This run uses the IHP SG13G2 PDK with a modified .lib file. The gates' delay, capacitance and power values were changed, so the results differ from those of the original IHP SG13G2. The other PDK files (.lef, .gds, wire RC) are unchanged.

$ cat config.mk
export PLATFORM = ihp-sg13g2
export DESIGN_NAME = sop_feeder
export DESIGN_NICKNAME = d
export VERILOG_FILES = /design/src/rtl/sop_feeder.sv
export SDC_FILE = /design/constraint.sdc
export NUM_CORES = 1
export LEC_CHECK = 0
export ABC_AREA = 1
export BUFFER_PORTS_ARGS = -buffer_cell sg13g2_buf_4
export CORE_MARGIN = 20
export CORE_UTILIZATION = 30
export DETAILED_ROUTE_END_ITERATION = 7
export HOLD_SLACK_MARGIN = 0.15
export LIB_FILES = /design/modified/sg13g2_stdcell_typ_1p20V_25C.lib
export PLACE_DENSITY = 0.47
export REMOVE_ABC_BUFFERS = 1
export SLEW_MARGIN = 20
export SYNTH_ARGS = -nofsm -noshare
export SYNTH_HDL_FRONTEND = slang
export SYNTH_SLANG_ARGS = --single-unit
$ cat constraint.sdc
create_clock -name clk -period 0.8 [get_ports clk]
set_input_delay 0.16 -clock clk [delete_from_list [all_inputs] [get_ports clk]]
set_output_delay 0.16 -clock clk [all_outputs]
set_load 0.02 [all_outputs]
$ cat src/rtl/sop_feeder.sv
// Sample/coefficient feeder for an external sum-of-products core, with a credit-limited result FIFO.
// Optional `SOP_FEEDER_FLUSH_EN adds a flush input that restarts the delay-line fill.
module sop_feeder #(
   parameter int unsigned WIDTH = 4,
   parameter int unsigned LAT   = 2
) (
   input  logic               clk,
   input  logic               rst,
   input  logic               s_valid,
   output logic               s_ready,
   input  logic [WIDTH-1:0]   s_data,
   input  logic               c_we,
   input  logic [1:0]         c_addr,
   input  logic [WIDTH-1:0]   c_data,
   output logic [WIDTH-1:0]   d1,
   output logic [WIDTH-1:0]   d2,
   output logic [WIDTH-1:0]   d3,
   output logic [WIDTH-1:0]   d4,
   output logic [WIDTH-1:0]   c1,
   output logic [WIDTH-1:0]   c2,
   output logic [WIDTH-1:0]   c3,
   output logic [WIDTH-1:0]   c4,
   input  logic [2*WIDTH+1:0] res_in,
`ifdef SOP_FEEDER_FLUSH_EN
   input  logic               flush,
`endif
   output logic               r_valid,
   input  logic               r_ready,
   output logic [2*WIDTH+1:0] r_data
);

   localparam int unsigned RW = 2*WIDTH + 2;

   typedef enum logic {FILL, RUN} state_t;

   state_t           state;
   logic [2:0]       count;
   logic [WIDTH-1:0] dl   [4];
   logic [WIDTH-1:0] coef [4];
   logic [LAT-1:0]   vpipe;
   logic [RW-1:0]    mem  [4];
   logic [1:0]       wr_ptr;
   logic [1:0]       rd_ptr;
   logic [2:0]       occ;
   logic [2:0]       inflight;
   logic [3:0]       credits;
   logic             accept;
   logic             launch;
   logic             push;
   logic             pop;
   logic             flush_i;

`ifdef SOP_FEEDER_FLUSH_EN
   assign flush_i = flush;
`else
   assign flush_i = 1'b0;
`endif

   assign d1 = dl[0];
   assign d2 = dl[1];
   assign d3 = dl[2];
   assign d4 = dl[3];
   assign c1 = coef[0];
   assign c2 = coef[1];
   assign c3 = coef[2];
   assign c4 = coef[3];

   always_comb begin
      inflight = '0;
      for (int unsigned i = 0; i < LAT; i++)
         inflight = inflight + {2'b00, vpipe[i]};
      credits = {1'b0, inflight} + {1'b0, occ};
      // Pre-fill accepts never launch, so they need no credit.
      s_ready = !flush_i && ((state == FILL && count < 3'd3) || credits < 4'd4);
      accept  = s_valid && s_ready;
      launch  = accept && (state == RUN || count == 3'd3);
      // A flush discards the launch emerging on the same edge as well.
      push    = vpipe[LAT-1] && !flush_i;
      r_valid = (occ != 3'd0);
      pop     = r_valid && r_ready;
      r_data  = r_valid ? mem[rd_ptr] : '0;
   end

   always_ff @(posedge clk) begin
      if (rst) begin
         state  <= FILL;
         count  <= '0;
         vpipe  <= '0;
         wr_ptr <= '0;
         rd_ptr <= '0;
         occ    <= '0;
         for (int unsigned i = 0; i < 4; i++) begin
            dl[i]   <= '0;
            coef[i] <= '0;
         end
      end else begin
         if (c_we)
            coef[c_addr] <= c_data;
         if (flush_i) begin
            state <= FILL;
            count <= '0;
            vpipe <= '0;
            for (int unsigned i = 0; i < 4; i++)
               dl[i] <= '0;
         end else begin
            if (accept) begin
               dl[3] <= dl[2];
               dl[2] <= dl[1];
               dl[1] <= dl[0];
               dl[0] <= s_data;
               if (count != 3'd4)
                  count <= count + 3'd1;
               if (count == 3'd3)
                  state <= RUN;
            end
            vpipe[0] <= launch;
            for (int unsigned i = 1; i < LAT; i++)
               vpipe[i] <= vpipe[i-1];
         end
         if (push)
            wr_ptr <= wr_ptr + 2'd1;
         if (pop)
            rd_ptr <= rd_ptr + 2'd1;
         occ <= occ + {2'b00, push} - {2'b00, pop};
      end
   end

   always_ff @(posedge clk) begin
      if (push && !rst)
         mem[wr_ptr] <= res_in;
   end

endmodule

$ cat ihp-sg13g2_excerpts/config.mk
# Excerpt of ihp-sg13g2/config.mk
# A value set with ?= is a default, which the design's own settings replace.
export DONT_USE_CELLS += \
sg13g2_lgcp_1 \
sg13g2_sighold \
sg13g2_slgcp_1 \
sg13g2_dfrbp_2
export IO_PLACER_V ?= Metal2
export IO_PLACER_H ?= Metal3
export MIN_ROUTING_LAYER    ?= Metal2
export MAX_ROUTING_LAYER    ?= Metal5
$ cat ihp-sg13g2_excerpts/tech.lef
# Excerpt of ihp-sg13g2/lef/sg13g2_tech.lef
LAYER Metal2
  TYPE ROUTING ;
  DIRECTION VERTICAL ;
  PITCH 0.48 ;
  WIDTH 0.20 ;
END Metal2
LAYER Metal3
  TYPE ROUTING ;
  DIRECTION HORIZONTAL ;
  PITCH 0.42 ;
  WIDTH 0.20 ;
END Metal3
LAYER Metal4
  TYPE ROUTING ;
  DIRECTION VERTICAL ;
  PITCH 0.48 ;
  WIDTH 0.20 ;
END Metal4
LAYER Metal5
  TYPE ROUTING ;
  DIRECTION HORIZONTAL ;
  PITCH 0.42 ;
  WIDTH 0.20 ;
END Metal5
# Excerpt of ihp-sg13g2/lef/sg13g2_stdcell.lef
SITE CoreSite
  CLASS CORE ;
  SIZE 0.48 BY 3.78 ;
END CoreSite
$ cat ihp-sg13g2_excerpts/setRC.tcl
# Excerpt of ihp-sg13g2/setRC.tcl
# kohm/um and pF/um, for estimates until the routed wires are extracted.
set_layer_rc -layer Metal2 -resistance 2.53519E-03 -capacitance 1.69121E-04
set_layer_rc -layer Metal3 -resistance 1.54329E-03 -capacitance 1.82832E-04
set_layer_rc -layer Metal4 -resistance 6.31424E-04 -capacitance 1.66454E-04
set_layer_rc -layer Metal5 -resistance 6.84051E-04 -capacitance 8.57431E-05
set_wire_rc -signal -resistance 2.07259E-03 -capacitance 1.73072E-04
set_wire_rc -clock -resistance 2.48603E-03 -capacitance 1.44812E-04
$ cat ihp-sg13g2_excerpts/modified/cells.lib
/* modified .lib: these are not the original PDK's values */
/* Excerpt of the modified library that the flow read. Cells: for some kinds of gate, the type with
   the most instances after synthesis of run 1. It also covers part of the worst setup path after
   layout of run 1. Delay tables are given for some arcs of that path, cut to the rows and columns
   near its slews and loads. Where several tables fit an arc's edges, the slowest sets its delay;
   tables that set no delay on this path are left out. Further tables are examples, with their first
   few index points only. Other cells, attributes and tables are omitted. */
/* /design/modified/sg13g2_stdcell_typ_1p20V_25C.lib (modified) */
library (sg13g2_stdcell_typ_1p20V_25C) {
  delay_model : table_lookup;
  capacitive_load_unit (1,pf);
  leakage_power_unit : "1pW";
  time_unit : "1ns";
  voltage_unit : "1V";
  nom_voltage : 1.2;
  power_lut_template (POWER_7x7ds1) {
    variable_1 : input_transition_time;
    variable_2 : total_output_net_capacitance;
  }
  lu_table_template (TIMING_DELAY_7x7ds1) {
    variable_1 : input_net_transition;
    variable_2 : total_output_net_capacitance;
  }
  power_lut_template (passive_POWER_7x1ds1) {
    variable_1 : input_transition_time;
  }
  cell (sg13g2_a21oi_1) {
    area : 9.072;
    cell_leakage_power : 54.949;
    pin (Y) {
      direction : "output";
      function : "!((A1*A2)+B1)";
    }
    pin (A1) {
      direction : "input";
      capacitance : 0.00235086;
      rise_capacitance : 0.00232902;
      fall_capacitance : 0.0023727;
    }
    pin (A2) {
      direction : "input";
      capacitance : 0.0023786;
      rise_capacitance : 0.00241474;
      fall_capacitance : 0.00234246;
    }
    pin (B1) {
      direction : "input";
      capacitance : 0.00224507;
      rise_capacitance : 0.00230006;
      fall_capacitance : 0.00219008;
    }
  }
  cell (sg13g2_a21oi_2) {
    area : 14.5152;
    pin (Y) {
      direction : "output";
      function : "!((A1*A2)+B1)";
      timing () {
        related_pin : "A2";
        timing_sense : negative_unate;
        timing_type : combinational;
        cell_rise (TIMING_DELAY_7x7ds1) {
          index_1 ("0.0186, 0.0966, 0.174");
          index_2 ("0.001, 0.0468, 0.078");
          values ( \
            "0.044366, 0.161579, 0.240166", \
            "0.0683373, 0.190405, 0.269102", \
            "0.0822455, 0.214621, 0.294124" \
          );
        }
      }
    }
    pin (A1) {
      direction : "input";
      capacitance : 0.00453417;
      rise_capacitance : 0.00449133;
      fall_capacitance : 0.00457701;
    }
    pin (A2) {
      direction : "input";
      capacitance : 0.00474262;
      rise_capacitance : 0.00481366;
      fall_capacitance : 0.00467158;
    }
    pin (B1) {
      direction : "input";
      capacitance : 0.00439929;
      rise_capacitance : 0.00450969;
      fall_capacitance : 0.00428888;
    }
  }
  cell (sg13g2_and2_1) {
    area : 9.072;
    cell_leakage_power : 61.9245;
    pin (X) {
      direction : "output";
      function : "(A*B)";
      timing () {
        related_pin : "A";
        timing_sense : positive_unate;
        timing_type : combinational;
        cell_rise (TIMING_DELAY_7x7ds1) {
          index_1 ("0.0186, 0.0966, 0.174");
          index_2 ("0.001, 0.0234, 0.039");
          values ( \
            "0.0344747, 0.0702426, 0.0929682", \
            "0.0512133, 0.0874874, 0.110173", \
            "0.0621977, 0.0989014, 0.121705" \
          );
        }
      }
    }
    pin (A) {
      direction : "input";
      capacitance : 0.00284767;
      rise_capacitance : 0.00284969;
      fall_capacitance : 0.00284563;
    }
    pin (B) {
      direction : "input";
      capacitance : 0.00284045;
      rise_capacitance : 0.00290024;
      fall_capacitance : 0.00278067;
    }
  }
  cell (sg13g2_buf_1) {
    area : 7.2576;
    cell_leakage_power : 52.9522;
    pin (X) {
      direction : "output";
      function : "A";
    }
    pin (A) {
      direction : "input";
      capacitance : 0.00190125;
      rise_capacitance : 0.00192589;
      fall_capacitance : 0.0018766;
    }
  }
  cell (sg13g2_buf_8) {
    area : 23.5872;
    pin (X) {
      direction : "output";
      function : "A";
      timing () {
        related_pin : "A";
        timing_sense : positive_unate;
        timing_type : combinational;
        cell_rise (TIMING_DELAY_7x7ds1) {
          index_1 ("0.0186, 0.0966, 0.174");
          index_2 ("0.001, 0.1872");
          values ( \
            "0.0413441, 0.0952461", \
            "0.0693221, 0.124094", \
            "0.0875242, 0.143749" \
          );
        }
      }
    }
    pin (A) {
      direction : "input";
      capacitance : 0.00719526;
      rise_capacitance : 0.00731543;
      fall_capacitance : 0.00707508;
    }
  }
  cell (sg13g2_dfrbpq_1) {
    area : 48.9888;
    cell_leakage_power : 469.675;
    pin (Q) {
      direction : "output";
      function : "IQ";
    }
    pin (CLK) {
      direction : "input";
      capacitance : 0.00299125;
      rise_capacitance : 0.0032069;
      fall_capacitance : 0.00273967;
      internal_power () {
        rise_power (passive_POWER_7x1ds1) {
          index_1 ("0.0186, 0.0966, 0.174");
          values ( \
            "0.00684902, 0.00660951, 0.00662588" \
          );
        }
      }
    }
    pin (D) {
      direction : "input";
      capacitance : 0.00153319;
      rise_capacitance : 0.00152229;
      fall_capacitance : 0.0015441;
    }
    pin (RESET_B) {
      direction : "input";
      capacitance : 0.00549359;
      rise_capacitance : 0.00550432;
      fall_capacitance : 0.00548465;
    }
    ff (IQ,IQN) {
      clear : "RESET_B'";
      clocked_on : "CLK";
      next_state : "D";
    }
  }
  cell (sg13g2_dfrbpq_2) {
    area : 50.8032;
    pin (Q) {
      direction : "output";
      function : "IQ";
      timing () {
        related_pin : "CLK";
        timing_sense : non_unate;
        timing_type : rising_edge;
        cell_rise (TIMING_DELAY_7x7ds1) {
          index_1 ("0.0186, 0.0966, 0.174");
          index_2 ("0.001, 0.0468");
          values ( \
            "0.12226, 0.174649", \
            "0.14967, 0.202053", \
            "0.168422, 0.220793" \
          );
        }
      }
    }
    pin (CLK) {
      direction : "input";
      capacitance : 0.00300138;
      rise_capacitance : 0.0032174;
      fall_capacitance : 0.00274937;
    }
    pin (D) {
      direction : "input";
      capacitance : 0.00153714;
      rise_capacitance : 0.0015264;
      fall_capacitance : 0.0015479;
    }
    pin (RESET_B) {
      direction : "input";
      capacitance : 0.00554118;
      rise_capacitance : 0.00555237;
      fall_capacitance : 0.00553186;
    }
    ff (IQ,IQN) {
      clear : "RESET_B'";
      clocked_on : "CLK";
      next_state : "D";
    }
  }
  cell (sg13g2_inv_1) {
    area : 5.4432;
    cell_leakage_power : 34.0217;
    pin (Y) {
      direction : "output";
      function : "!(A)";
      timing () {
        related_pin : "A";
        timing_sense : negative_unate;
        timing_type : combinational;
        cell_rise (TIMING_DELAY_7x7ds1) {
          index_1 ("0.0186, 0.0966, 0.174");
          index_2 ("0.001, 0.0234");
          values ( \
            "0.0146009, 0.0602768", \
            "0.0282817, 0.0904391", \
            "0.0351161, 0.114331" \
          );
        }
      }
    }
    pin (A) {
      direction : "input";
      capacitance : 0.00278143;
      rise_capacitance : 0.00283162;
      fall_capacitance : 0.00273124;
    }
  }
  cell (sg13g2_mux2_1) {
    area : 18.144;
    cell_leakage_power : 145.34;
    pin (X) {
      direction : "output";
      function : "(!S*A0)+(S*A1)";
      timing () {
        related_pin : "S";
        timing_sense : negative_unate;
        timing_type : combinational;
        when : "(A0 * !A1)";
        cell_fall (TIMING_DELAY_7x7ds1) {
          index_1 ("0.0186, 0.0966, 0.174");
          index_2 ("0.001, 0.0234");
          values ( \
            "0.079006, 0.11667", \
            "0.0980354, 0.135658", \
            "0.110162, 0.147717" \
          );
        }
      }
    }
    pin (A0) {
      direction : "input";
      capacitance : 0.00291958;
      rise_capacitance : 0.00296416;
      fall_capacitance : 0.00287498;
    }
    pin (A1) {
      direction : "input";
      capacitance : 0.00302884;
      rise_capacitance : 0.00307325;
      fall_capacitance : 0.00298444;
    }
    pin (S) {
      direction : "input";
      capacitance : 0.00530283;
      rise_capacitance : 0.00535142;
      fall_capacitance : 0.00525423;
    }
  }
  cell (sg13g2_nand2_1) {
    area : 7.2576;
    cell_leakage_power : 47.9349;
    pin (Y) {
      direction : "output";
      function : "!(A*B)";
      timing () {
        related_pin : "A";
        timing_sense : negative_unate;
        timing_type : combinational;
        cell_rise (TIMING_DELAY_7x7ds1) {
          index_1 ("0.0186, 0.0966");
          index_2 ("0.001, 0.0234");
          values ( \
            "0.0152211, 0.0581964", \
            "0.0292828, 0.0867737" \
          );
        }
      }
      internal_power () {
        related_pin : "B";
        rise_power (POWER_7x7ds1) {
          index_1 ("0.0186, 0.0966");
          index_2 ("0.001, 0.0234");
          values ( \
            "0.00145779, 0.00156805", \
            "0.00134379, 0.00146632" \
          );
        }
      }
    }
    pin (A) {
      direction : "input";
      capacitance : 0.00294365;
      rise_capacitance : 0.00298619;
      fall_capacitance : 0.0029011;
    }
    pin (B) {
      direction : "input";
      capacitance : 0.00303768;
      rise_capacitance : 0.00315795;
      fall_capacitance : 0.0029174;
    }
  }
  cell (sg13g2_nor2_1) {
    area : 7.2576;
    cell_leakage_power : 39.8033;
    pin (Y) {
      direction : "output";
      function : "!(A+B)";
      timing () {
        related_pin : "A";
        timing_sense : negative_unate;
        timing_type : combinational;
        cell_fall (TIMING_DELAY_7x7ds1) {
          index_1 ("0.0186, 0.0966");
          index_2 ("0.001, 0.0234");
          values ( \
            "0.0153397, 0.0467623", \
            "0.0313764, 0.0751807" \
          );
        }
      }
      internal_power () {
        related_pin : "B";
        rise_power (POWER_7x7ds1) {
          index_1 ("0.0186, 0.0966");
          index_2 ("0.001, 0.0234, 0.039");
          values ( \
            "0.0021685, 0.0025741, 0.00257653", \
            "0.00208752, 0.0023282, 0.00236268" \
          );
        }
      }
    }
    pin (A) {
      direction : "input";
      capacitance : 0.0026758;
      rise_capacitance : 0.00265072;
      fall_capacitance : 0.00270088;
    }
    pin (B) {
      direction : "input";
      capacitance : 0.00256877;
      rise_capacitance : 0.00263364;
      fall_capacitance : 0.0025039;
    }
  }
  cell (sg13g2_o21ai_1) {
    area : 9.072;
    cell_leakage_power : 60.7872;
    pin (Y) {
      direction : "output";
      function : "!((A1+A2)*B1)";
      timing () {
        related_pin : "A1";
        timing_sense : negative_unate;
        timing_type : combinational;
        cell_rise (TIMING_DELAY_7x7ds1) {
          index_1 ("0.0186, 0.0966, 0.174");
          index_2 ("0.001, 0.0234");
          values ( \
            "0.0454522, 0.152066", \
            "0.0648368, 0.174102", \
            "0.0774411, 0.19296" \
          );
        }
      }
    }
    pin (A1) {
      direction : "input";
      capacitance : 0.00380985;
      rise_capacitance : 0.00391452;
      fall_capacitance : 0.00370518;
    }
    pin (A2) {
      direction : "input";
      capacitance : 0.00377488;
      rise_capacitance : 0.00398612;
      fall_capacitance : 0.00356364;
    }
    pin (B1) {
      direction : "input";
      capacitance : 0.00362688;
      rise_capacitance : 0.00372857;
      fall_capacitance : 0.00352519;
    }
  }
  cell (sg13g2_tiehi) {
    area : 7.2576;
    cell_leakage_power : 52.8402;
    pin (L_HI) {
      direction : "output";
      function : "1";
    }
  }
  cell (sg13g2_xnor2_1) {
    area : 14.5152;
    cell_leakage_power : 155.814;
    pin (Y) {
      direction : "output";
      function : "!(A^B)";
      timing () {
        related_pin : "A";
        timing_sense : non_unate;
        timing_type : combinational;
        cell_rise (TIMING_DELAY_7x7ds1) {
          index_1 ("0.0186, 0.0966");
          index_2 ("0.001, 0.0234");
          values ( \
            "0.0391652, 0.134219", \
            "0.0589952, 0.15738" \
          );
        }
      }
    }
    pin (A) {
      direction : "input";
      capacitance : 0.00460987;
      rise_capacitance : 0.00463708;
      fall_capacitance : 0.00458265;
    }
    pin (B) {
      direction : "input";
      capacitance : 0.00417241;
      rise_capacitance : 0.00418988;
      fall_capacitance : 0.00415495;
    }
  }
}
The following results are with the modified .lib, not the original.
[Yosys cells after proc, flatten, opt, wreduce, memory -nomap -nowiden]
Memories as Yosys holds them, arrays and structs flattened. A register that Yosys moved wholly into a read port is not among the register bits.
Index checks and enable logic that the tools add are counted.
Operators by class
  add/sub/neg operators: 7
  order comparisons: 2
  equal/unequal tests: 2
  muxes and demuxes: 20
  bitwise logic cells: 5
  reductions and logical operators: 12
Operators with widths (number)
  4-bit two-way mux: 5
  1-bit two-way mux: 11
  10-bit two-way mux: 1
  2-bit two-way mux: 3
  1-bit logical AND: 5
  2-bit by 1-bit adder with 2-bit output (second input constant): 2
  2-bit by 3-bit adder with 4-bit output: 1
  4-bit by 3-bit < comparator with 1-bit output (second input constant): 1
  1-bit bitwise OR: 4
  2-bit AND reduction: 2
  4-bit OR reduction: 1
  3-bit by 1-bit adder with 3-bit output: 1
  3-bit by 1-bit adder with 3-bit output (second input constant): 1
  3-bit by 2-bit equality test with 1-bit output (second input constant): 1
  3-bit by 2-bit < comparator with 1-bit output (second input constant): 1
  3-bit != test (second input constant): 1
  3-bit nonzero test: 1
  3-bit by 1-bit subtractor with 3-bit output: 1
  1-bit by 1-bit adder with 2-bit output: 1
  1-bit logical OR: 2
  1-bit logical NOT: 1
  1-bit inverter: 1
Storage, ports and cells
  register bits after elaboration: 13
  RAM bits: 72
  bits of input ports: 25
  output and inout bits: 44
  word-level logic and storage cells: 57
  memories kept: 3
Memories
  mem: depth 4, width 10, rd ports 1, clocked after memory_dff 1, wr ports 1, line 41  | logic [RW-1:0] mem [4];
  coef: depth 4, width 4, rd ports 4, clocked after memory_dff 0, wr ports 4, line 39  | logic [WIDTH-1:0] coef [4];
  dl: depth 4, width 4, rd ports 4, clocked after memory_dff 0, wr ports 4, line 38  | logic [WIDTH-1:0] dl [4];

[Longest topological paths before layout]
Gate-level depths: netlist of run 1.
  word-level depth: 9
  gate-level depth with buffers: 11
  mapped depth without buffers: 9

[Worst setup path before layout of run 1]
OpenSTA, ideal clock, no wires.
  kind: reg-to-reg
  from: register count[0]
  to: memory dl[1][0]
  library setup time: 82 ps
  arrival: 563 ps
  path slack: 155 ps
  stages on the path, launching flop included: 11
  buffers on the path: 2
  period minus slack after synthesis: 645 ps
  cells stage by stage: dfrbpq_1 nand2_2 inv_2 nor3_2 nand2b_2 nand2_2 and2_1 buf_8 buf_4 nand2_1 nand2_2
RTL lines
  from (decl): line 37  | logic [2:0] count;
  from (signal assigned): line 112  | count <= count + 3'd1;
  to (decl): line 38

[Cells and area after synthesis of run 1, for the excerpt's cell types]
Cells by type
  dfrbpq_1: number 87, area of all instances 4262.0 um^2
  nor2_1: number 85, area of all instances 616.9 um^2
  nand2_1: number 69, area of all instances 500.8 um^2
  a21oi_1: number 44, area of all instances 399.2 um^2
  inv_1: number 33, area of all instances 179.6 um^2
  o21ai_1: number 26, area of all instances 235.9 um^2
  mux2_1: number 10, area of all instances 181.4 um^2
  buf_1: number 8, area of all instances 58.1 um^2
  and2_1: number 3, area of all instances 27.2 um^2
  buf_8: number 2, area of all instances 47.2 um^2
  xnor2_1: number 1, area of all instances 14.5 um^2
  tiehi: number 1, area of all instances 7.3 um^2
  types not in the excerpt (11): number 73, area of all instances 723.9 um^2
  all cells: number 442, area of all instances 7254.0 um^2

[Worst setup path after layout of run 1, arc by arc]
Extracted parasitics: loads include the wires, and delays are computed at the effective capacitance, not at the whole load.
Launch
  kind: reg-to-output
  clock arrival at the launching flip-flop: 0.1919 ns
Arc by arc
  dfrbpq_2: pins CLK->Q, edges rise->rise, input wire delay 0.0000 ns, input transition 0.0190 ns, load 0.0412 pF, cell delay 0.1680 ns
  buf_8: pins A->X, edges rise->rise, input wire delay 0.0005 ns, input transition 0.0682 ns, load 0.0532 pF, cell delay 0.0739 ns
  mux2_1: pins S->X, edges rise->fall, input wire delay 0.0013 ns, input transition 0.0298 ns, load 0.0070 pF, cell delay 0.0918 ns
  a21oi_2: pins A2->Y, edges fall->rise, input wire delay 0.0000 ns, input transition 0.0257 ns, load 0.0047 pF, cell delay 0.0561 ns
  nor2_1: pins A->Y, edges rise->fall, input wire delay 0.0000 ns, input transition 0.0396 ns, load 0.0039 pF, cell delay 0.0241 ns
  buf_4: pins A->X, edges fall->fall, input wire delay 0.0000 ns, input transition 0.0161 ns, load 0.0230 pF, cell delay 0.0564 ns
At the end point
  arrival: 0.6646 ns
  data required time: 0.6400 ns
  path slack: -0.0246 ns

The following results are with the modified .lib, not the original.
==> impl_metrics.tcl, run 1 <==
set metrics [dict create \
    outcome "finished with violations" \
    violations "max-fanout violations, negative setup slack" \
    wire_per_inst_um 20.6 \
    synthToLayoutAreaGrowth_pct 46.0 \
    synth_top_area_cell "dfrbpq_1" \
    initial_core_util_pct 30.9 \
    grt.overflow.total 0 \
    rsz0062_at_grt "yes" \
    antenna_found_initial 0 \
    final_util_pct 45.2 \
    avgSynthCellArea_um2 16.4 \
    worst_pin_slew_ns 0.159 \
    fin_cells 665 \
    metal3_usage_pct 8.60 \
    hpwl_um 10400 \
    drv_slew 0 \
    grt_usage_pct 5.06 \
    netlist-cell-type-count 23 \
    gp_congestion 0.531 \
    viasPerCell 4.82 \
    ys_seq_area_share_pct 58.8 \
    worst_ep_required_time_ns 0.64 \
    cts-root-buf "buf_8" \
    worstPathArrival_ns 0.66 \
    hold_path_class "in -> reg" \
    timing.hold.ws_ns 0.156 \
    max_freq_mhz 1210 \
    clock_latency_ns 0.19 \
    n_tap_cell 0 \
    rows 40 \
    crit_chain "buf_8 > mux2_1 > a21oi_2 > nor2_1 > buf_4" \
    drive_above_1_share_pct 26.9 \
    power_leakage_uw 0.749 \
    drv_fanout 1 \
    synth_top_area_share_pct 58.8 \
    grt_use_metal2_pct 12.0 \
    dr.first_iter.drc_count 78 \
    yosys_warnings 1 \
    clk_path_buf_depth 2 \
    finalInstanceArea_um2 10600 \
    drt-pass1-iter-count 4 \
    hold_depth 4 \
    clock_skew_ns 0.00145 \
    cts_buffers 17 \
    slowest_delay_ns 0.17 \
    fin_crit_sh_pct 103 \
    ant_nets 0 \
    hp-start "rst" \
    io-pin-count 69 \
    netlist_area_um2 7250 \
    power.density_nw_per_um2 845 \
    crit_fanout 8 \
    max-cap-violations 0 \
    final_hold_viol_count 0 \
    dieArea_um2 38200 \
    rr_worst_depth 9 \
    path_clk_slew_ns 0.02 \
    grt_max_degree 17 \
    max-slew-margin-rel_pct 93.7 \
    io_buffers 68 \
    hold_end "coef[3][2]" \
    yosys_most_used_dff "dfrbpq_1" \
    reg2reg_slack_ns 0.10 \
    diodes 0 \
    yosysMostFrequentCell "dfrbpq_1" \
    r2r-end "dl[3][3]" \
    metal4_usage_pct 0 \
    cts_tree "built" \
    drc_errors 0 \
    place_inst 611 \
    ys_ff_latch 87 \
    clock_sinks 87 \
    grt_pass1_wl_um 22100 \
    slowest_stage "dfrbpq_2" \
    synth_cells 442 \
    synth.area.top_cells "dfrbpq_1 59%, nor2_1 8.5%, nand2_1 6.9%" \
    via_count 3203 \
    worstSetupPathType "reg -> out" \
    die_h_um 196 \
    fp.coreArea_um2 23400 \
    wirelength_um 13700 \
    end_kind "output pin" \
    htreeDepth 4 \
    worst_slack_ns -0.0246 \
    worstSetupStartpointType "register" \
    post_dp_cell_area_um2 8930 \
    final_nets 683 \
    busiest_layer "Metal2" \
    finalCriticalPeriod_ns 0.825 \
    r2r_start "occ[1]" \
    die_w_um 196 \
    ir_drop_mv 17.0 \
    first_global_vias 3574 \
    setup_viol 10 \
    ys_top_cells_by_count "87 x dfrbpq_1, 85 x nor2_1, 69 x nand2_1" \
]
metal layers:
layer / wire length, µm / part of all wire, %
Metal2: 7490 / 55
Metal3: 6160 / 45
Metal4: 50 / 0.36
Metal5: 0 / 0
placed cells by master, fill, tap and decap left out, drive strengths merged:
master	netlist	layout
buf	18	130
nand2	91	91
nor2	88	88
tiehi	1	87
dfrbpq	87	87
a21oi	44	44
inv	35	35
o21ai	26	26
nor3	26	26
dlygate4sd3	0	25
mux2	10	10
nor2b	6	6
nand3	4	4
and2	3	3
nand2b	1	1
nor4	1	1
xnor2	1	1
worst max-delay path, delay by kind of cell (launching register included):
kind	cells	cell delay [ns]
buffers and inverters	2	0.13
DFF	1	0.17
AOI/OAI and AO/OA	1	0.06
muxes	1	0.09
and+or+nand+nor	1	0.02
how the worst max path moves through the flow:
stage | start | endpoint | slack [ns] | cells after the start
floorplan | rst | mem[1][0] | 0.06 | 4
global route | register | r_data[5] | -0.09 | 7
finish | register | r_data[4] | -0.02 | 5
global placement | rst | mem[3][8] | 0.05 | 8
detailed placement | rst | mem[2][6] | 0.02 | 7
CTS | register | r_data[2] | -0.05 | 7
sequential cells by signal, summed over array words and instances (netlist names), named ones only:
name    count
mem        40
rd_ptr      2
wr_ptr      2
coef       16
dl         16
occ         3
count       3
vpipe       2
state       1
metrics by stage:
step	setup slack (ns)	TNS [ns]	power, µW
3_3_place_gp	0.0541	0	5270
6_report	-0.0246	-0.124	8960
2_1_floorplan	0.0583	0	4750
4_1_cts	-0.0455	-0.374	9050
5_1_grt	-0.0867	-0.691	9480
3_5_place_dp	0.0151	0	5270
cell families after synthesis:
kind of cell	Yosys count	synth area share (%)
compound gates	70	8.75
xor+xnor	1	0.200
buf+inv	53	5.20
flops	87	58.8
mux	10	2.50
other cells	1	0.100
simple gates	220	24.5
area by class of cell:
class	count	area, µm²
fill	1429	12800
sequential	87	4270
multi-input combinational	301	2810
timing repair buffer	129	1810
clock buffer	26	880
tie	87	631
inverter	35	201
power by group:
part | total [µW] | internal [µW] | switching [µW]
Clock | 3390 | 2060 | 1330
Combinational | 1560 | 657 | 903
Sequential | 4010 | 3880 | 127
Total | 8960 | 6590 | 2360
repair_timing:
item / CTS / global route
hold buffers: 24 / 1
setup buffers: 2 / 1
setup endpoints to repair: 10 / 26
pin swaps: 4 / 3
endpoints found under the hold margin: 65 / 7
gates resized for setup: 51 / 14
cloned: 0 / 0
Note: power is estimated with default switching activity, not from simulation.
==> inputs of run 2 (changes only) <==
--- a/config.mk
+++ b/config.mk
@@ -7,13 +7,13 @@
 export LEC_CHECK = 0
 export ABC_AREA = 1
 export BUFFER_PORTS_ARGS = -buffer_cell sg13g2_buf_4
+export CORE_ASPECT_RATIO = 1.4
 export CORE_MARGIN = 20
 export CORE_UTILIZATION = 30
 export DETAILED_ROUTE_END_ITERATION = 7
 export HOLD_SLACK_MARGIN = 0.15
 export LIB_FILES = /design/modified/sg13g2_stdcell_typ_1p20V_25C.lib
 export PLACE_DENSITY = 0.47
-export REMOVE_ABC_BUFFERS = 1
 export SLEW_MARGIN = 20
 export SYNTH_ARGS = -nofsm -noshare
 export SYNTH_HDL_FRONTEND = slang
The following results are with the modified .lib, not the original.
==> impl_metrics.tcl, run 2 (synthesized netlist as in run 1, its figures left out) <==
set metrics [dict create \
    outcome "finished with violations" \
    violations "max-fanout violations, negative setup slack" \
    max_freq_mhz 1180 \
    power_leakage_uw 0.746 \
    setup_tns_ns -0.163 \
    rr_worst_depth 8 \
    hold_end "coef[2][1]" \
    drv_slew 0 \
    fin_crit_sh_pct 106 \
    reg2reg_slack_ns 0.08 \
    via_count 3236 \
    final_hold_viol_count 0 \
    r2r_start "vpipe[1]" \
    clock_latency_ns 0.19 \
    n_tap_cell 0 \
    wire_per_inst_um 20.6 \
    hp-start "c_data[1]" \
    grt.overflow.total 0 \
    drv_fanout 1 \
    drive_above_1_share_pct 27.0 \
    worstSetupStartpointType "register" \
    largest-register "mem" \
    antenna_found_initial 0 \
    drc_errors 0 \
    worst_pin_slew_ns 0.142 \
    power.density_nw_per_um2 848 \
    cts-root-buf "buf_8" \
    fill_cells 1389 \
    ant_nets 0 \
    die_w_um 171 \
    synthToLayoutAreaGrowth_pct 46.1 \
    max-cap-violations 0 \
    grt_pass1_wl_um 21800 \
    drt-pass1-iter-count 4 \
    worstSetupPathType "reg -> out" \
    hold_depth 3 \
    path_clk_slew_ns 0.02 \
    viasPerCell 4.86 \
    crit_fanout 5 \
    worst_slack_ns -0.0477 \
    io_buffers 68 \
    final_nets 684 \
    clock_sinks 87 \
    gp_congestion 0.515 \
    max-slew-margin-rel_pct 94.3 \
    grt_max_degree 17 \
    setup_viol 10 \
    crit_chain "buf_1 > buf_2 > mux2_1 > a21oi_2 > nor2_2 > buf_8" \
    ir_drop_mv 9.40 \
    io-pin-count 69 \
    dieArea_um2 38400 \
    clk_path_buf_depth 2 \
    finalInstanceArea_um2 10600 \
    layout_common_cells "87 x tiehi, 84 x dfrbpq_1, 78 x nor2_1" \
    rows 47 \
    final_common_cell "tiehi" \
    rsz0062_at_grt "yes" \
    dr.first_iter.drc_count 70 \
    fin_cells 666 \
    slowest_delay_ns 0.17 \
    worst_ep_required_time_ns 0.64 \
    path_buf_inv 3 \
    slowest_stage "dfrbpq_2" \
    fp.coreArea_um2 23300 \
    end_kind "output pin" \
    top_regs "mem x40, coef x16, dl x16" \
    r2r-end "mem[3][0]" \
    hpwl_um 10500 \
    worstPathArrival_ns 0.69 \
    first_global_vias 3529 \
    post_dp_cell_area_um2 8920 \
    largest_reg_flops 40 \
    diodes 0 \
    finalCriticalPeriod_ns 0.848 \
    grt_usage_pct 5.07 \
    clock_skew_ns 0.00179 \
    wirelength_um 13700 \
    place_inst 608 \
    hold_path_class "in -> reg" \
    die_h_um 224 \
    cts_tree "built" \
    cts_buffers 17 \
    htreeDepth 4 \
    initial_core_util_pct 31.2 \
    critPathTopFamily "flip-flops" \
]
-- run 2: changes by cell type in the layout (fill, tap and decap cells not counted), moves of 2 or more --
cell and change:
buf_2 +6, buf_4 -3, nand2_1 +2, nand2_2 -2, buf_1 -3, dlygate4sd3_1 -3
nor2_1 +5, nor2_2 -5, buf_8 +4
-- run 2: how the worst max path moves through the flow --
| stage | slack, ns | endpoint | cells past startpoint |
|---|---|---|---|
| 4_1_cts | -0.04 | r_data[7] | 5 |
| 5_1_grt | -0.09 | r_data[4] | 6 |
| 2_1_floorplan | 0.15 | dl[1][0] | 10 |
| 6_report | -0.05 | r_data[4] | 6 |
| 3_5_place_dp | -0.01 | mem[1][1] | 7 |
| 3_3_place_gp | -0.003 | mem[1][2] | 7 |
-- run 2: layer usage --
metal,track usage [%],wire (µm),up-vias
Metal2,12.5,7580,1373
Metal5,0,0,-
Metal3,8.16,5980,26
Metal4,0,128,0
Metal1,-,-,1837
-- run 2: timing repair --
action / CTS / global route
endpoints found under the setup margin: 10 / 33
hold buffers: 22 / 0
pin swaps: 8 / 6
endpoints found under the hold margin: 64 / 0
gates cloned: 0 / 0
setup buffers: 5 / 5
gates resized for setup: 50 / 14
-- run 2: area by class of cell --
cell class	instances	area [µm²]	area share (%)
Inverter	35	203	1.92
Timing Repair Buffer	130	1840	17.4
Sequential cell	87	4270	40.3
Tie cell	87	631	5.96
Clock buffer	26	880	8.30
Multi-Input combinational cell	301	2780	26.2
-- run 2: where the power goes --
| part | switching, µW | internal [µW] |
|---|---|---|
| logic | 885 | 671 |
| registers | 127 | 3880 |
| clock network | 1360 | 2060 |
-- run 2: worst reg2reg max path, stage delays in order (launching register included) --
cell      delay (ns)
dfrbpq_2        0.14
inv_1           0.04
nor2_1          0.05
inv_1           0.05
nor3_1          0.07
buf_1           0.10
buf_1           0.10
nor2_1          0.03
a21oi_1         0.05
-- run 2: per-stage QoR --
step | total power [µW] | setup slack [ns] | utilization [%] | hold WS [ns]
floorplan | 4780 | 0.155 | - | 0.182
global placement | 5230 | -0.00332 | 38.3 | 0.187
detailed placement | 5240 | -0.00967 | 38.3 | 0.191
CTS | 9070 | -0.0409 | 45.0 | 0.150
global route | 9500 | -0.0939 | 45.5 | 0.150
finish | 8980 | -0.0477 | 45.5 | 0.163
==> inputs of run 3 (changes only) <==
--- a/config.mk
+++ b/config.mk
@@ -7,13 +7,15 @@
 export LEC_CHECK = 0
 export ABC_AREA = 1
 export BUFFER_PORTS_ARGS = -buffer_cell sg13g2_buf_4
+export CELL_PAD_IN_SITES_DETAIL_PLACEMENT = 0
+export CELL_PAD_IN_SITES_GLOBAL_PLACEMENT = 1
 export CORE_ASPECT_RATIO = 1.4
 export CORE_MARGIN = 20
 export CORE_UTILIZATION = 30
 export DETAILED_ROUTE_END_ITERATION = 7
 export HOLD_SLACK_MARGIN = 0.15
 export LIB_FILES = /design/modified/sg13g2_stdcell_typ_1p20V_25C.lib
-export PLACE_DENSITY = 0.47
+export PLACE_DENSITY = 0.57
 export SLEW_MARGIN = 20
 export SYNTH_ARGS = -nofsm -noshare
 export SYNTH_HDL_FRONTEND = slang
==> constraint.sdc (replaced) <==
create_clock -name clk -period 0.8 [get_ports clk]
set_input_delay 0.08 -clock clk [delete_from_list [all_inputs] [get_ports clk]]
set_output_delay 0.08 -clock clk [all_outputs]
set_load 0.02 [all_outputs]
The following results are with the modified .lib, not the original.
==> impl_metrics.tcl, run 3 (synthesized netlist as in run 1, its figures left out) <==
set metrics [dict create \
    finalInstanceArea_um2 10300 \
    dieArea_um2 38400 \
    fill_cells 1421 \
    preCtsSetupSlack_ns 0.0729 \
    switching_share_pct 25.9 \
    layout_common_cells "87 x tiehi, 85 x dfrbpq_1, 82 x nor2_1" \
    worst_slack_ns 0.0304 \
    viasPerCell 4.88 \
    p_seq_share_pct 45.7 \
    fin_crit_sh_pct 96.2 \
    cts_buffers 17 \
    dr.first_iter.drc_count 87 \
    setup_tns_ns 0 \
    multi_input_area_um2 2650 \
    p_int_uw 6510 \
    hpwl_um 10500 \
    io-pin-count 69 \
    clk_path_buf_depth 2 \
    max-slew-margin-rel_pct 93.8 \
    antenna_found_initial 0 \
    ant_nets 0 \
    finalCriticalPeriod_ns 0.770 \
    power_frac_comb_pct 15.7 \
    switching_power_uw 2280 \
    final_common_cell "tiehi" \
    drv_fanout 1 \
    violations "max-fanout violations" \
    grt_usage_pct 4.94 \
    max-cap-violations 0 \
    max_freq_mhz 1300 \
    final_nets 677 \
    die_h_um 224 \
    clock_skew_ns 0.00169 \
    grt_pass1_wl_um 21100 \
    wl_metal2_um 7270 \
    power_leakage_uw 0.755 \
    end_kind "output pin" \
    io_buffers 68 \
    clock_sinks 87 \
    top_regs "mem x40, coef x16, dl x16" \
    via_count 3214 \
    post_dp_cell_area_um2 8890 \
    synthToLayoutAreaGrowth_pct 42.3 \
    fin_cells 659 \
    wl_metal4_um 12 \
    fp.coreArea_um2 23300 \
    hold_path_class "reg -> reg" \
    gp_congestion 0.507 \
    drive_above_1_share_pct 22.8 \
    htreeDepth 4 \
    n_tap_cell 0 \
    first_global_vias 3388 \
    worst_pin_slew_ns 0.155 \
    largest_reg_flops 40 \
    rows 47 \
    reg2reg_slack_ns 0.08 \
    dr_wl_metal3_um 6000 \
    power.density_nw_per_um2 851 \
    largest-register "mem" \
    die_w_um 171 \
    path_clk_slew_ns 0.02 \
    worstSetupStartpointType "register" \
    drc_errors 0 \
    wirelength_um 13300 \
    outcome "finished with violations" \
    diodes 0 \
    wire_per_inst_um 20.2 \
    grt.overflow.total 0 \
    worstPathArrival_ns 0.69 \
    p_clk_share_pct 38.7 \
    drt-pass1-iter-count 4 \
    place_inst 606 \
    worst_ep_required_time_ns 0.72 \
    seqCellArea_um2 4270 \
    drv_slew 0 \
    ir_drop_mv 18.1 \
    final_hold_viol_count 0 \
    cts-root-buf "buf_8" \
    setup_viol 0 \
    worstSetupPathType "reg -> out" \
    crit_fanout 6 \
    cts_tree "built" \
    grt_max_degree 17 \
    initial_core_util_pct 31.2 \
    rsz0062_at_grt "yes" \
    finalPower_uw 8790 \
    clock_latency_ns 0.19 \
]
[run 3: cell types whose count changed in the layout (fill, tap and decap cells not counted), sizes merged]
| cell | change |
|---|---|
| buf | -9 |
| dlygate4sd3 | +2 |
[run 3: power groups by stage]
stage | Sequential, µW | Combinational (µW) | Clock (µW)
after global routing | 4040 | 1580 | 3710
after floorplan | 4000 | 780 | 0
after detailed placement | 4020 | 1220 | 0
after global placement | 4020 | 1220 | 0
after CTS | 4000 | 1340 | 3530
final | 4010 | 1380 | 3400
[run 3: area by class of cell]
cell class              instances  share of cell area, %
clock buffers                  26                   8.52
repair buffers                123                   16.4
tie cells                      87                   6.12
flip-flops and latches         87                   41.3
inverters                      35                   1.95
multi-input cells             301                   25.7
[run 3: worst max-delay path, stage by stage (launching register included)]
cell and delay (ns):
dfrbpq_2 0.18, buf_2 0.08, nor2_1 0.02, nor3_1 0.07, a21oi_1 0.04, nor2_1 0.04
buf_4 0.07
[run 3: path summary, 6_finish.rpt]
kind,startpoint,to,cells after the start
setup / recovery,register,r_data[0],6
hold / removal,vpipe[0],vpipe[1],1
setup reg to reg,occ[1],dl[2][0],9
hold reg to reg,vpipe[0],vpipe[1],1
[run 3: through the flow]
step | util, % | hold slack, ns
global placement | 38.2 | 0.190
finish | 44.3 | 0.194
floorplan | - | 0.143
CTS | 43.9 | 0.199
global route | 44.3 | 0.206
detailed placement | 38.2 | 0.192
[run 3: timing repair]
| action | CTS | global route |
|---|---|---|
| hold buffers | 24 | 0 |
| pin swaps | 1 | 1 |
| endpoints found under the hold margin | 79 | 0 |
| gates cloned | 0 | 0 |
| gates resized for setup | 11 | 20 |
| setup endpoints to repair | 10 | 19 |
| setup buffers | 3 | 0 |
[run 3: layer usage]
metal	track usage, %	up-vias	part of all wire (%)
Metal1	-	1830	-
Metal2	12.2	1374	55
Metal3	7.99	10	45
Metal4	0	0	0.090
Metal5	0	-	0
